===== config.mk =====
export PLATFORM = asap7
export DESIGN_NAME = ser_add
export DESIGN_NICKNAME = d
export VERILOG_FILES = /design/src/rtl/ser_add.sv
export SDC_FILE = /design/constraint.sdc
export NUM_CORES = 1
export LEC_CHECK = 0
export BUFFER_PORTS_ARGS = -buffer_cell BUFx2_ASAP7_75t_R
export CORE_MARGIN = 1.5
export CORE_UTILIZATION = 50
export CORNER = TC
export CTS_BUF_LIST = BUFx8_ASAP7_75t_R BUFx16f_ASAP7_75t_R
export CTS_CLUSTER_SIZE = 30
export DETAILED_ROUTE_END_ITERATION = 6
export PLACE_DENSITY = 0.72
export SYNTH_ARGS = -nofsm -noshare
export SYNTH_HDL_FRONTEND = slang
export SYNTH_SLANG_ARGS = --single-unit

===== constraint.sdc =====
# times in ps, capacitances in fF
create_clock -name clk -period 280 [get_ports clk]
set_clock_uncertainty 10 [all_clocks]
set_input_delay 14 -clock clk [delete_from_list [all_inputs] [get_ports clk]]
set_output_delay 14 -clock clk [all_outputs]
set_load 1 [all_outputs]

===== src/rtl/ser_add.sv =====
`default_nettype none
// ============================================================================
// Module  : ser_add
// Brief   : Bit-serial unsigned adder, one full-adder bit per clock, LSB first.
// Revision: 1.0
// ============================================================================
module ser_add #(
   parameter int WIDTH = 8
) (
   input  logic             clk,
   input  logic             reset,
   input  logic [WIDTH-1:0] A,
   input  logic [WIDTH-1:0] B,
   output logic [WIDTH-1:0] Sum,
   output logic             Cout
);

   localparam int CNT_W = $clog2(WIDTH) + 1;
   localparam logic [CNT_W-1:0] CNT_LAST = CNT_W'(WIDTH - 1);

   typedef enum logic [1:0] {
      ST_LOAD = 2'd0,
      ST_ADD  = 2'd1,
      ST_DONE = 2'd2
   } state_t;

   state_t           state_q, state_d;
   logic [WIDTH-1:0] sa_q, sa_d;
   logic [WIDTH-1:0] sb_q, sb_d;
   logic [WIDTH-1:0] ss_q, ss_d;
   logic             c_q, c_d;
   logic [CNT_W-1:0] cnt_q, cnt_d;
   logic [WIDTH-1:0] sum_q, sum_d;
   logic             cout_q, cout_d;
   logic             w_s;
   logic             w_carry;

   always_comb begin
      state_d = state_q;
      sa_d    = sa_q;
      sb_d    = sb_q;
      ss_d    = ss_q;
      c_d     = c_q;
      cnt_d   = cnt_q;
      sum_d   = sum_q;
      cout_d  = cout_q;
      w_s     = sa_q[0] ^ sb_q[0] ^ c_q;
      w_carry = (sa_q[0] & sb_q[0]) | (sa_q[0] & c_q) | (sb_q[0] & c_q);

      case (state_q)
         ST_LOAD: begin
            sa_d    = A;
            sb_d    = B;
            c_d     = 1'b0;
            cnt_d   = '0;
            state_d = ST_ADD;
         end
         ST_ADD: begin
            c_d   = w_carry;
            sa_d  = sa_q >> 1;
            sb_d  = sb_q >> 1;
            // New bit enters at the MSB so the first computed bit lands at the LSB.
            ss_d  = WIDTH'({w_s, ss_q} >> 1);
            cnt_d = cnt_q + 1'b1;
            if (cnt_q == CNT_LAST) begin
               sum_d   = WIDTH'({w_s, ss_q} >> 1);
               cout_d  = w_carry;
               state_d = ST_DONE;
            end
         end
         ST_DONE: begin
            state_d = ST_DONE;
         end
         default: begin
            state_d = ST_LOAD;
         end
      endcase
   end

   always_ff @(posedge clk or negedge reset) begin
      if (!reset) begin
         state_q <= ST_LOAD;
         sa_q    <= '0;
         sb_q    <= '0;
         ss_q    <= '0;
         c_q     <= 1'b0;
         cnt_q   <= '0;
         sum_q   <= '0;
         cout_q  <= 1'b0;
      end else begin
         state_q <= state_d;
         sa_q    <= sa_d;
         sb_q    <= sb_d;
         ss_q    <= ss_d;
         c_q     <= c_d;
         cnt_q   <= cnt_d;
         sum_q   <= sum_d;
         cout_q  <= cout_d;
      end
   end

   assign Sum  = sum_q;
   assign Cout = cout_q;

endmodule
`default_nettype wire


# == Yosys cells after proc, flatten, opt, wreduce, memory -nomap -nowiden ==
# Cells that the tools add are included.
# totals
latchBits,0
ff_bits,40
mem_bits_rw,0
output_inout_bits,9
input_bits,18
mem_count,0
mem_bits_ro,0
# op_classes
div,0
eq_ne,4
order_cmp,0
reduce_logical,3
add_sub_neg,1
mul,0
bitwise_logic,7
shift,0
n_mux,6
# ops
cell,count
8-bit one-hot mux with 2 select lines,2
4-bit one-hot mux with 2 select lines,1
2-bit one-hot mux with 3 select lines,1
4-bit by 1-bit adder with 4-bit output (second input constant),1
4-bit by 3-bit equality test with 1-bit output (second input constant),1
1-bit AND,3
2-bit by 1-bit equality test with 1-bit output (second input constant),1
2-bit equality test (second input constant),1
2-bit zero test,1
2-bit two-way mux,1
2-bit != test (second input constant),1
1-bit bitwise OR,2
1-bit one-hot mux with 2 select lines,1
2-bit AND reduction,1
2-bit nonzero test,1
1-bit bitwise XOR,2

# == Longest topological paths before layout ==
# Gate-level depths: netlist of the first run.
# depth
word_depth,4
depth_mapped,5
mapped_depth_nobuf,4

# == Worst setup path after synthesis of the first run ==
# OpenSTA, ideal clock, no wires.
# synth_timing
kind,reg-to-reg
startpoint,reg cnt_q[0]
endpoint,"reg cout_q, in the netlist Cout"
path_stages_with_launch,5
path_buffers,1
slack_ps,50.2
t_required_ps,246.5
arrival_ps,196.2
setup_time_ps,23.5
cell_sequence,DFFASRHQNx1 -> OR3x1 -> OR4x1 -> BUFx6f -> AOI21x1
# synth_between
elab_chain_cells,2
# synth_rtl
element,line,source
from (decl),32,"logic [CNT_W-1:0] cnt_q, cnt_d;"
from (signal assigned),96,cnt_q <= cnt_d;
4-bit by 3-bit equality test with 1-bit output,65,if (cnt_q == CNT_LAST) begin
2-bit AND reduction (no line),--,
to (signal assigned),98,cout_q <= cout_d;
to (decl),34,"logic cout_q, cout_d;"
# No other way between the ends.
# A chain may end at the register's enable or synchronous reset.

# == Final worst setup path of the first run ==
# layout_timing
startpoint,reg state_q[0]
endpoint,reg c_q
# layout_between
elab_chain_cells,2
word_cells_on_any_way,4
cone_classes,1 x eq/ne; 1 x mux; 2 x reduce/logical
# layout_rtl
element,line,source
from (decl),27,"state_t state_q, state_d;"
from (signal assigned),91,state_q <= state_d;
2-bit by 1-bit equality test with 1-bit output or 2-bit zero test (tied branches),50,case (state_q)
1-bit one-hot mux with 2 select lines or 2-bit nonzero test (tied branches),--,
to (signal assigned),86,c_q <= 1'b0;
to (signal assigned),95,c_q <= c_d;
to (decl),31,"logic c_q, c_d;"
# Several ways; a longest one is shown, not always the timed one.

==> flow_metrics.py, run 1 <==
metrics = {
    "setup_path": {
        "worst-endpoint-required_ps": 294,
        "cpPeakStageDelay_ps": 77,
        "rrSetupSlack_ps": 41,
        "critical_path.max_fanout": 23,
        "critPathCaptureType": "flop",
        "critPathLaunchType": "flop",
        "cp_cell_sequence": "INVx2 -> NAND2x1 -> OAI22x1",
        "critPathKind": "flop to flop",
        "slowest_stage": "DFFASRHQNx1",
        "worst-path-buf-inv": 1,
        "critical-path-top-delay-family": "flip-flops",
        "worst_ep_arrival_time_ps": 253,
    },
    "logic_synthesis": {
        "post_synth_inst_count": 171,
        "synth_seq_area_share": 0.537,
        "synth.area.top_cells": "DFFASRHQNx1 54%, AOI21x1 13%, OA211x2 5.9%",
        "synth.largest_area_cell": "DFFASRHQNx1",
        "syn-mean-instance-area_um2": 0.161,
        "synth_area_um2": 27.5,
        "postSynthRegisterBits": 39,
        "synth_warnings": 1,
        "synthDistinctLibCells": 25,
        "synth_top_area_share": 0.537,
    },
    "place": {
        "gp_routability_congestion": 0.511,
        "dpl_cell_area_um2": 32.0,
        "port_buffers": 26,
        "place_hpwl_um": 301,
    },
    "route": {
        "m4_routed_wirelength_um": 35,
        "first_iter_violations": 49,
        "drc_errors": 0,
        "wl_m3_um": 214,
        "route.vias.total": 1858,
        "drt_first_pass_iters": 3,
        "wire_length_on_m2_um": 175,
        "routedWlPerCell_um": 1.46,
        "ant_nets": 0,
        "route.final.wire_length_um": 449,
        "dr_vias_cell": 6.03,
    },
    "sta": {
        "period_needed_ps": 239,
        "rsz_0062_raised_after_global_routing": "false",
        "worst_tran_pin_value_ps": 169,
        "slew-limit-headroom": 0.471,
        "hold_violations": 0,
        "slew_violations": 0,
        "fin_crit_sh": 0.854,
        "setup_viol": 0,
        "max_clock_freq_ghz": 4.18,
        "final.setup.tns_ps": 0,
    },
    "layout": {
        "finish.utilization": 0.637,
        "layout.cells.most_common": "BUFx2",
        "layout_common_cells": "45 x BUFx2, 39 x DFFASRHQNx1, 39 x TIEHIx1",
        "fin_nets": 272,
        "antennaDiodeCount": 0,
        "layout-area-overhead-vs-synth_pct": 24.8,
        "fraction_of_layout_cells_with_a_size_suffix_above_1": 0.299,
        "final_cell_area_um2": 34.4,
    },
    "floorplanning": {
        "fp.dieH_um": 10.4,
        "fp_rows": 27,
        "initial_core_util": 0.510,
        "fp.dieArea_um2": 109,
        "core_region_area_um2": 53.9,
        "die-width_um": 10.4,
        "count_of_pins_on_the_block_boundary": 27,
    },
    "power_and_ir_drop": {
        "power.clock.fraction": 0.391,
        "switching_power_mw": 0.0819,
        "power.combinational.fraction": 0.128,
        "power_frac_seq": 0.481,
        "switching_part_of_the_total": 0.277,
        "pwr_density_cell_nw_per_um2": 8590,
        "power_report.internal_total_mw": 0.213,
        "power.ir.vdd_worst_mv": 2.72,
        "power.total_mw": 0.295,
        "leakage_nw": 23.4,
    },
    "grt": {
        "grt_first_pass_wirelength_um": 737,
        "grt_overflow_total": 0,
        "grt_max_degree": 40,
        "grt_pass1_vias": 1745,
        "grt_usage": 0.0509,
    },
    "clock_tree": {
        "post-cts-setup-buffer-count": 0,
        "path_clk_slew_ps": 15,
        "clock_tree_from_tritoncts": "built",
        "cts-buffers-inserted": 5,
        "worst_skew_pair.late_latency_ps": 47,
        "cts_buffer_depth": 2,
        "clock_tree.htree_level_count": 2,
        "clock_sinks": 39,
        "cts-root-buf": "BUFx8",
    },
    "run": {
        "max-cap-violations": 0,
    },
    "min_path": {
        "hold_path.class": "primary input to async pin",
    },
    "outcome": {
        "outcome": "finished, final reports clean",
    },
}
==> logic make-up (layout without fill, tap and decap cells) <==
kind of cell    Yosys count  in the layout  share of synthesized area
simple gates             41             41                      0.145
other cells               1             39                    0.00159
compound gates           55             55                      0.230
buf+inv                  34             79                     0.0789
fa+ha+maj                 1              1                    0.00742
flops                    39             39                      0.537
==> power by group through the flow <==
stage | registers (mW) | clock network, mW | logic [mW]
floorplan | 0.143 | 0 | 0.0177
global placement | 0.145 | 0 | 0.0332
detailed placement | 0.145 | 0 | 0.0335
CTS | 0.142 | 0.117 | 0.0380
global route | 0.143 | 0.122 | 0.0407
finish | 0.142 | 0.115 | 0.0377
==> path summary, 6_finish.rpt <==
| path | startpoint | to | cells after the start |
|---|---|---|---|
| worst min register to register | sa_q[2]$_DFFE_PN0P_ | sa_q[2]$_DFFE_PN0P_ | 1 |
| min in group clk | B[7] | sb_q[7]$_DFFE_PN0P_ | 4 |
| max in group asynchronous | reset | sa_q[7]$_DFFE_PN0P_ | 2 |
| worst max-delay path | state_q[0]$_DFFE_PN0P_ | c_q$_DFFE_PN0P_ | 3 |
| worst min-delay path | reset | Sum[3]$_DFFE_PN0P_ | 2 |
| worst max register to register | state_q[0]$_DFFE_PN0P_ | c_q$_DFFE_PN0P_ | 3 |
==> layer usage <==
metal,part of all wire,global-route usage
M7,0,0
M3,0.48,0.0972
M4,0.078,0.0184
M2,0.39,0.112
M5,0.053,0.0224
M6,0,0
==> through the flow <==
stage,cells,setup WS [ps],hold WS [ps]
final,308,40.8,1.24
after global routing,308,36.8,6.24
after CTS,308,42.9,4.01
after detailed placement,281,41.6,28.2
after global placement,281,46.3,28.0
after floorplan,209,50.2,-17.2
==> Yosys cell counts <==
master and instances:
OR2x4 1, AO21x1 4, FAx1 1, AO32x1 1, AND5x1 9, OA211x2 14, OR4x1 1, AND4x1 1
OR3x1 2, INVx2 1, INVx1 19, BUFx6f 3, BUFx2 8, OAI21x1 2, OAI22x1 1, NOR3x1 1
AND2x2 2, TIEHIx1 1, AND3x1 9, BUFx3 3, DFFASRHQNx1 39, OA21x2 1, AOI21x1 30, AO22x1 2
NAND2x1 15
==> registers in the layout, summed over array words and instances (netlist names) <==
register and cells:
Cout 1, Sum 8, c_q 1, cnt_q 4
sa_q 8, sb_q 8, ss_q 7, state_q 2
==> area by class of cell <==
type | instances | area (µm²)
timing repair buffer | 51 | 3.86
sequential | 39 | 14.8
fill | 298 | 19.6
inverter | 20 | 0.889
clock inverter | 3 | 0.146
tie | 39 | 1.71
multi-input combinational | 97 | 10.5
tap | 54 | 1.57
clock buffer | 5 | 0.875
==> what timing repair did <==
| action | in CTS | in global routing |
|---|---|---|
| hold buffers | 19 | 0 |
| resized for setup | 0 | 0 |
| endpoints found under the hold margin | 55 | 0 |
No activity file was read; power rests on OpenSTA's default activity.
==> run 2, diff against run 1 <==
CORE_UTILIZATION = 40   (was 50)
PLACE_DENSITY = default   (was 0.72)
==> run 2 against run 1 <==
Compared with the run above: hold slack improved by 1.6 ps; largest power group unchanged; wire length up 0.89%; clock power up 3%; critical endpoint unchanged; die area up 18%; critical path depth stayed put; total power up 1.2%; first-iteration DRC count increased by 63%; sequential share of layout area shrank 0.25 points; utilization is 12 points lower; final cell count is 1.9% higher; count of clock-buffer cells in the layout unchanged; fmax shrank 0.59%.
==> flow_metrics.py, run 2 (synthesized netlist as in run 1, its figures left out) <==
metrics = {
    "power_and_ir_drop": {
        "power_frac_seq": 0.476,
        "power.combinational.fraction": 0.126,
        "power.clock.fraction": 0.398,
        "switching_part_of_the_total": 0.284,
        "pwr_density_cell_nw_per_um2": 8640,
        "power.ir.vdd_worst_mv": 3.01,
        "leakage_nw": 23.4,
        "power_report.internal_total_mw": 0.214,
        "switching_power_mw": 0.0849,
    },
    "layout": {
        "footprint_of_the_multi_input_gates_um2": 10.5,
        "antennaDiodeCount": 0,
        "fraction_of_layout_cells_with_a_size_suffix_above_1": 0.307,
        "n_fill_cell": 371,
        "layout-area-overhead-vs-synth_pct": 25.6,
        "fin_nets": 272,
        "final_cell_area_um2": 34.6,
        "seqCellArea_um2": 14.8,
        "layout.cells.most_common": "BUFx2",
        "layout_common_cells": "45 x BUFx2, 39 x DFFASRHQNx1, 39 x TIEHIx1",
    },
    "floorplanning": {
        "core_region_area_um2": 66.9,
        "count_of_pins_on_the_block_boundary": 27,
        "initial_core_util": 0.411,
        "die-width_um": 11.3,
        "fp.dieArea_um2": 128,
        "fp_rows": 30,
        "fp.dieH_um": 11.3,
    },
    "clock_tree": {
        "post-cts-setup-buffer-count": 0,
        "cts-root-buf": "BUFx8",
        "clock_tree_from_tritoncts": "built",
        "cts_buffer_depth": 2,
        "clock_sinks": 39,
        "clock_tree.htree_level_count": 2,
        "worst_skew_pair.late_latency_ps": 47,
        "cts-buffers-inserted": 5,
        "path_clk_slew_ps": 16,
    },
    "grt": {
        "grt_use_m4": 0.0154,
        "grt_overflow_total": 0,
        "grt_first_pass_wirelength_um": 771,
        "grt_usage": 0.0469,
        "grt.m2_usage": 0.105,
        "grt_pass1_vias": 1763,
        "grt_max_degree": 40,
        "m3_usage": 0.0876,
        "top_usage_layer": "M2",
    },
    "sta": {
        "slew-limit-headroom": 0.473,
        "max_clock_freq_ghz": 4.16,
        "final.setup.tns_ps": 0,
        "rsz_0062_raised_after_global_routing": "false",
        "period_needed_ps": 241,
        "slew_violations": 0,
        "setup_viol": 0,
        "worst_tran_pin_value_ps": 169,
        "setup_ws_ps": 39.4,
        "fin_crit_sh": 0.859,
        "hold_violations": 0,
    },
    "setup_path": {
        "critPathLaunchType": "flop",
        "r2r-start": "state_q[0]$_DFFE_PN0P_",
        "critPathLaunch": "state_q[0]$_DFFE_PN0P_",
        "critPathCaptureType": "flop",
        "worst-endpoint-required_ps": 294,
        "critical_path.max_fanout": 23,
        "critPathKind": "flop to flop",
        "worst_ep_arrival_time_ps": 255,
    },
    "min_path": {
        "hold_path.class": "primary input to async pin",
    },
    "place": {
        "place_hpwl_um": 310,
        "port_buffers": 26,
        "gp_routability_congestion": 0.512,
        "dpl_cell_area_um2": 32.1,
        "place_ws_ps": 43.0,
    },
    "route": {
        "dr_vias_cell": 5.99,
        "route.vias.total": 1880,
        "drc_errors": 0,
        "ant_nets": 0,
        "drt_first_pass_iters": 2,
        "route.final.wire_length_um": 453,
        "first_iter_violations": 80,
        "routedWlPerCell_um": 1.44,
    },
    "run": {
        "max-cap-violations": 0,
    },
    "outcome": {
        "outcome": "finished, final reports clean",
    },
}
==> run 2: cell count changes in the layout (fill, tap and decap cells not counted) <==
cell	delta
INVx2	+2
INVx1	-2
==> run 2: layout make-up <==
class | count | share of cell area
Inverter | 20 | 0.0257
Sequential cell | 39 | 0.428
Clock buffer | 5 | 0.0253
Timing Repair Buffer | 51 | 0.112
Tap cell | 60 | 0.0506
Multi-Input combinational cell | 97 | 0.305
Clock inverter | 3 | 0.00506
Tie cell | 39 | 0.0493
==> run 2: timing repair <==
item,CTS,global route
hold endpoints to repair,55,0
hold buffers,19,0
resized for setup,0,0
==> run 2: stage by stage <==
| stage | std cells | hold WS [ps] | utilization | total power, mW |
|---|---|---|---|---|
| after floorplan | 209 | -17.2 | - | 0.161 |
| after global placement | 287 | 28.1 | 0.480 | 0.178 |
| after detailed placement | 287 | 28.4 | 0.480 | 0.179 |
| after CTS | 314 | 3.63 | 0.517 | 0.302 |
| after global routing | 314 | 4.87 | 0.517 | 0.311 |
| final | 314 | 2.82 | 0.517 | 0.299 |
==> run 2: final timing paths <==
check	end	slack (ps)	depth (start not counted)
min in group clk	sb_q[7]$_DFFE_PN0P_	10	4
min reg2reg	sa_q[1]$_DFFE_PN0P_	45	1
max in group asynchronous	sb_q[7]$_DFFE_PN0P_	225	2
min	Sum[6]$_DFFE_PN0P_	3	2
max	c_q$_DFFE_PN0P_	39	3
max reg2reg	c_q$_DFFE_PN0P_	39	3
==> run 2: worst max-delay path, cell delays in order (launching register included) <==
cell and delay (ps):
DFFASRHQNx1 77, INVx2 52, NAND2x1 47, OAI22x1 29
==> run 2: metal layers <==
layer | part of all wire | vias to the layer above | wire, µm
M2 | 0.42 | 1063 | 190
M3 | 0.47 | 77 | 214
M1 | - | 717 | -
M6 | 0 | 0 | 0
M5 | 0.057 | 0 | 26
M4 | 0.046 | 23 | 21
M7 | 0 | - | 0
==> run 2: power groups by stage <==
| stage | Combinational [mW] | Clock [mW] | Sequential, mW |
|---|---|---|---|
| after global routing | 0.0409 | 0.127 | 0.143 |
| after CTS | 0.0381 | 0.122 | 0.142 |
| after detailed placement | 0.0338 | 0 | 0.145 |
| after global placement | 0.0334 | 0 | 0.145 |
| after floorplan | 0.0177 | 0 | 0.143 |
| final | 0.0376 | 0.119 | 0.142 |
==> run 3, diff against run 2 <==
PLACE_DENSITY = 0.67   (was default)
==> run 3 against run 2 <==
Compared with the run above: non-clock buffer count increased by 1; flip-flop and latch count unchanged; critical endpoint is now Sum[5]$_DFFE_PN0P_; clock power about the same; wire length decreased by 0.22%; the run now ends with negative hold slack unresolved; via count increased by 0.32%; final cell count increased by 0.32%; sequential power about the same; critical path depth increased by 1; fmax increased by 2.7%.
==> flow_metrics.py, run 3 (synthesized netlist as in run 1, its figures left out) <==
metrics = {
    "route": {
        "dr_vias_cell": 5.99,
        "route.final.wire_length_um": 452,
        "ant_nets": 0,
        "routedWlPerCell_um": 1.43,
        "first_iter_violations": 70,
        "drc_errors": 0,
        "drt_first_pass_iters": 2,
        "route.vias.total": 1886,
    },
    "layout": {
        "fin_nets": 273,
        "layout.cells.most_common": "BUFx2",
        "layout_common_cells": "45 x BUFx2, 39 x DFFASRHQNx1, 39 x TIEHIx1",
        "layout-area-overhead-vs-synth_pct": 25.6,
        "fraction_of_layout_cells_with_a_size_suffix_above_1": 0.302,
        "antennaDiodeCount": 0,
        "n_fill_cell": 350,
    },
    "clock_tree": {
        "path_clk_slew_ps": 15,
        "post-cts-setup-buffer-count": 0,
        "cts_buffer_depth": 2,
        "clock_tree_from_tritoncts": "built",
        "cts-root-buf": "BUFx8",
        "cts_resized": 0,
        "clock_tree.htree_level_count": 2,
        "cts-buffers-inserted": 5,
        "worst_skew_pair.late_latency_ps": 47,
        "clock_sinks": 39,
    },
    "sta": {
        "hold_violations": 1,
        "setup_viol": 0,
        "finalHoldWorstSlack_ps": -0.947,
        "slew-limit-headroom": 0.464,
        "slew_violations": 0,
        "worst_tran_pin_value_ps": 171,
        "setup_ws_ps": 45.8,
        "rsz_0062_raised_after_global_routing": "false",
        "max_clock_freq_ghz": 4.27,
        "fin_crit_sh": 0.836,
        "period_needed_ps": 234,
        "final.setup.tns_ps": 0,
    },
    "floorplanning": {
        "fp.dieH_um": 11.3,
        "fp_rows": 30,
        "initial_core_util": 0.411,
        "count_of_pins_on_the_block_boundary": 27,
        "die-width_um": 11.3,
        "fp.dieArea_um2": 128,
        "core_region_area_um2": 66.9,
    },
    "run": {
        "max-cap-violations": 0,
    },
    "place": {
        "place_hpwl_um": 309,
        "port_buffers": 26,
        "gp_routability_congestion": 0.495,
        "place_ws_ps": 42.5,
    },
    "setup_path": {
        "worst_ep_arrival_time_ps": 253,
        "critPathCaptureType": "flop",
        "worst-endpoint-required_ps": 299,
        "critical_path.max_fanout": 11,
        "critPathLaunchType": "flop",
        "critPathKind": "flop to flop",
    },
    "outcome": {
        "failing_checks": "negative hold slack",
        "outcome": "finished, violations left",
    },
    "grt": {
        "grt_max_degree": 40,
        "grt_usage": 0.0468,
        "grt_pass1_vias": 1811,
        "grt_first_pass_wirelength_um": 784,
        "grt_overflow_total": 0,
    },
    "power_and_ir_drop": {
        "power.ir.vdd_worst_mv": 2.69,
        "pwr_density_cell_nw_per_um2": 8590,
        "leakage_nw": 23.4,
    },
    "min_path": {
        "hold_path.class": "primary input to async pin",
    },
}
run 3: changes by cell type in the layout (fill, tap and decap cells not counted), sizes merged:
cell / previous run / this run
BUF: 56 / 57
run 3: layout make-up:
| class | instances | area [µm²] | share of cell area |
|---|---|---|---|
| sequential | 39 | 14.8 | 0.428 |
| multi-input combinational | 97 | 10.5 | 0.305 |
| timing repair buffer | 52 | 3.89 | 0.113 |
| tap | 60 | 1.75 | 0.0506 |
| tie | 39 | 1.71 | 0.0493 |
| inverter | 20 | 0.889 | 0.0257 |
| clock buffer | 5 | 0.875 | 0.0253 |
| clock inverter | 3 | 0.146 | 0.00422 |
run 3: metrics by stage:
stage | area (µm²) | util | total power [mW] | std cells
after floorplan | 29.2 | - | 0.161 | 209
after global placement | 32.2 | 0.481 | 0.178 | 288
after detailed placement | 32.2 | 0.481 | 0.179 | 288
after CTS | 34.6 | 0.517 | 0.299 | 315
after global routing | 34.6 | 0.517 | 0.308 | 315
final | 34.6 | 0.517 | 0.297 | 315
run 3: per-layer routing:
metal	part of all wire	wire length [µm]	GRT usage
M5	0.055	25	0.0226
M2	0.40	179	0.106
M4	0.051	23	0.0128
M3	0.50	224	0.0884
M7	0	0	0
M6	0	0	0
run 3: what timing repair did:
action,in CTS,in global routing
hold endpoints to repair,55,0
hold buffers,19,0
setup endpoints to repair,0,0
run 3: critical path, cell delays in order, from the launching register on:
cell and delay [ps]:
DFFASRHQNx1 75, OR3x1 39, OR4x1 39, BUFx3 32, AOI21x1 17
run 3: where the power goes:
| group | internal [mW] | total, mW | leakage [nW] | switching (mW) |
|---|---|---|---|---|
| registers | 0.131 | 0.142 | 6.28 | 0.0110 |
| logic | 0.0192 | 0.0375 | 15.8 | 0.0183 |
| clock network | 0.0630 | 0.117 | 1.30 | 0.0542 |
| total | 0.213 | 0.297 | 23.4 | 0.0836 |
run 3: path summary, 6_finish.rpt:
path	cells after the start	slack (ps)	end	startpoint
worst max-delay path	4	46	Sum[5]$_DFFE_PN0P_	cnt_q[1]$_DFFE_PN0P_
worst min-delay path	2	-0.9	Sum[1]$_DFFE_PN0P_	reset
worst max register to register	4	46	Sum[5]$_DFFE_PN0P_	cnt_q[1]$_DFFE_PN0P_
worst min register to register	1	45	sa_q[2]$_DFFE_PN0P_	sa_q[2]$_DFFE_PN0P_
max in group asynchronous	2	223	sa_q[7]$_DFFE_PN0P_	reset
min in group clk	4	10	sa_q[7]$_DFFE_PN0P_	A[7]
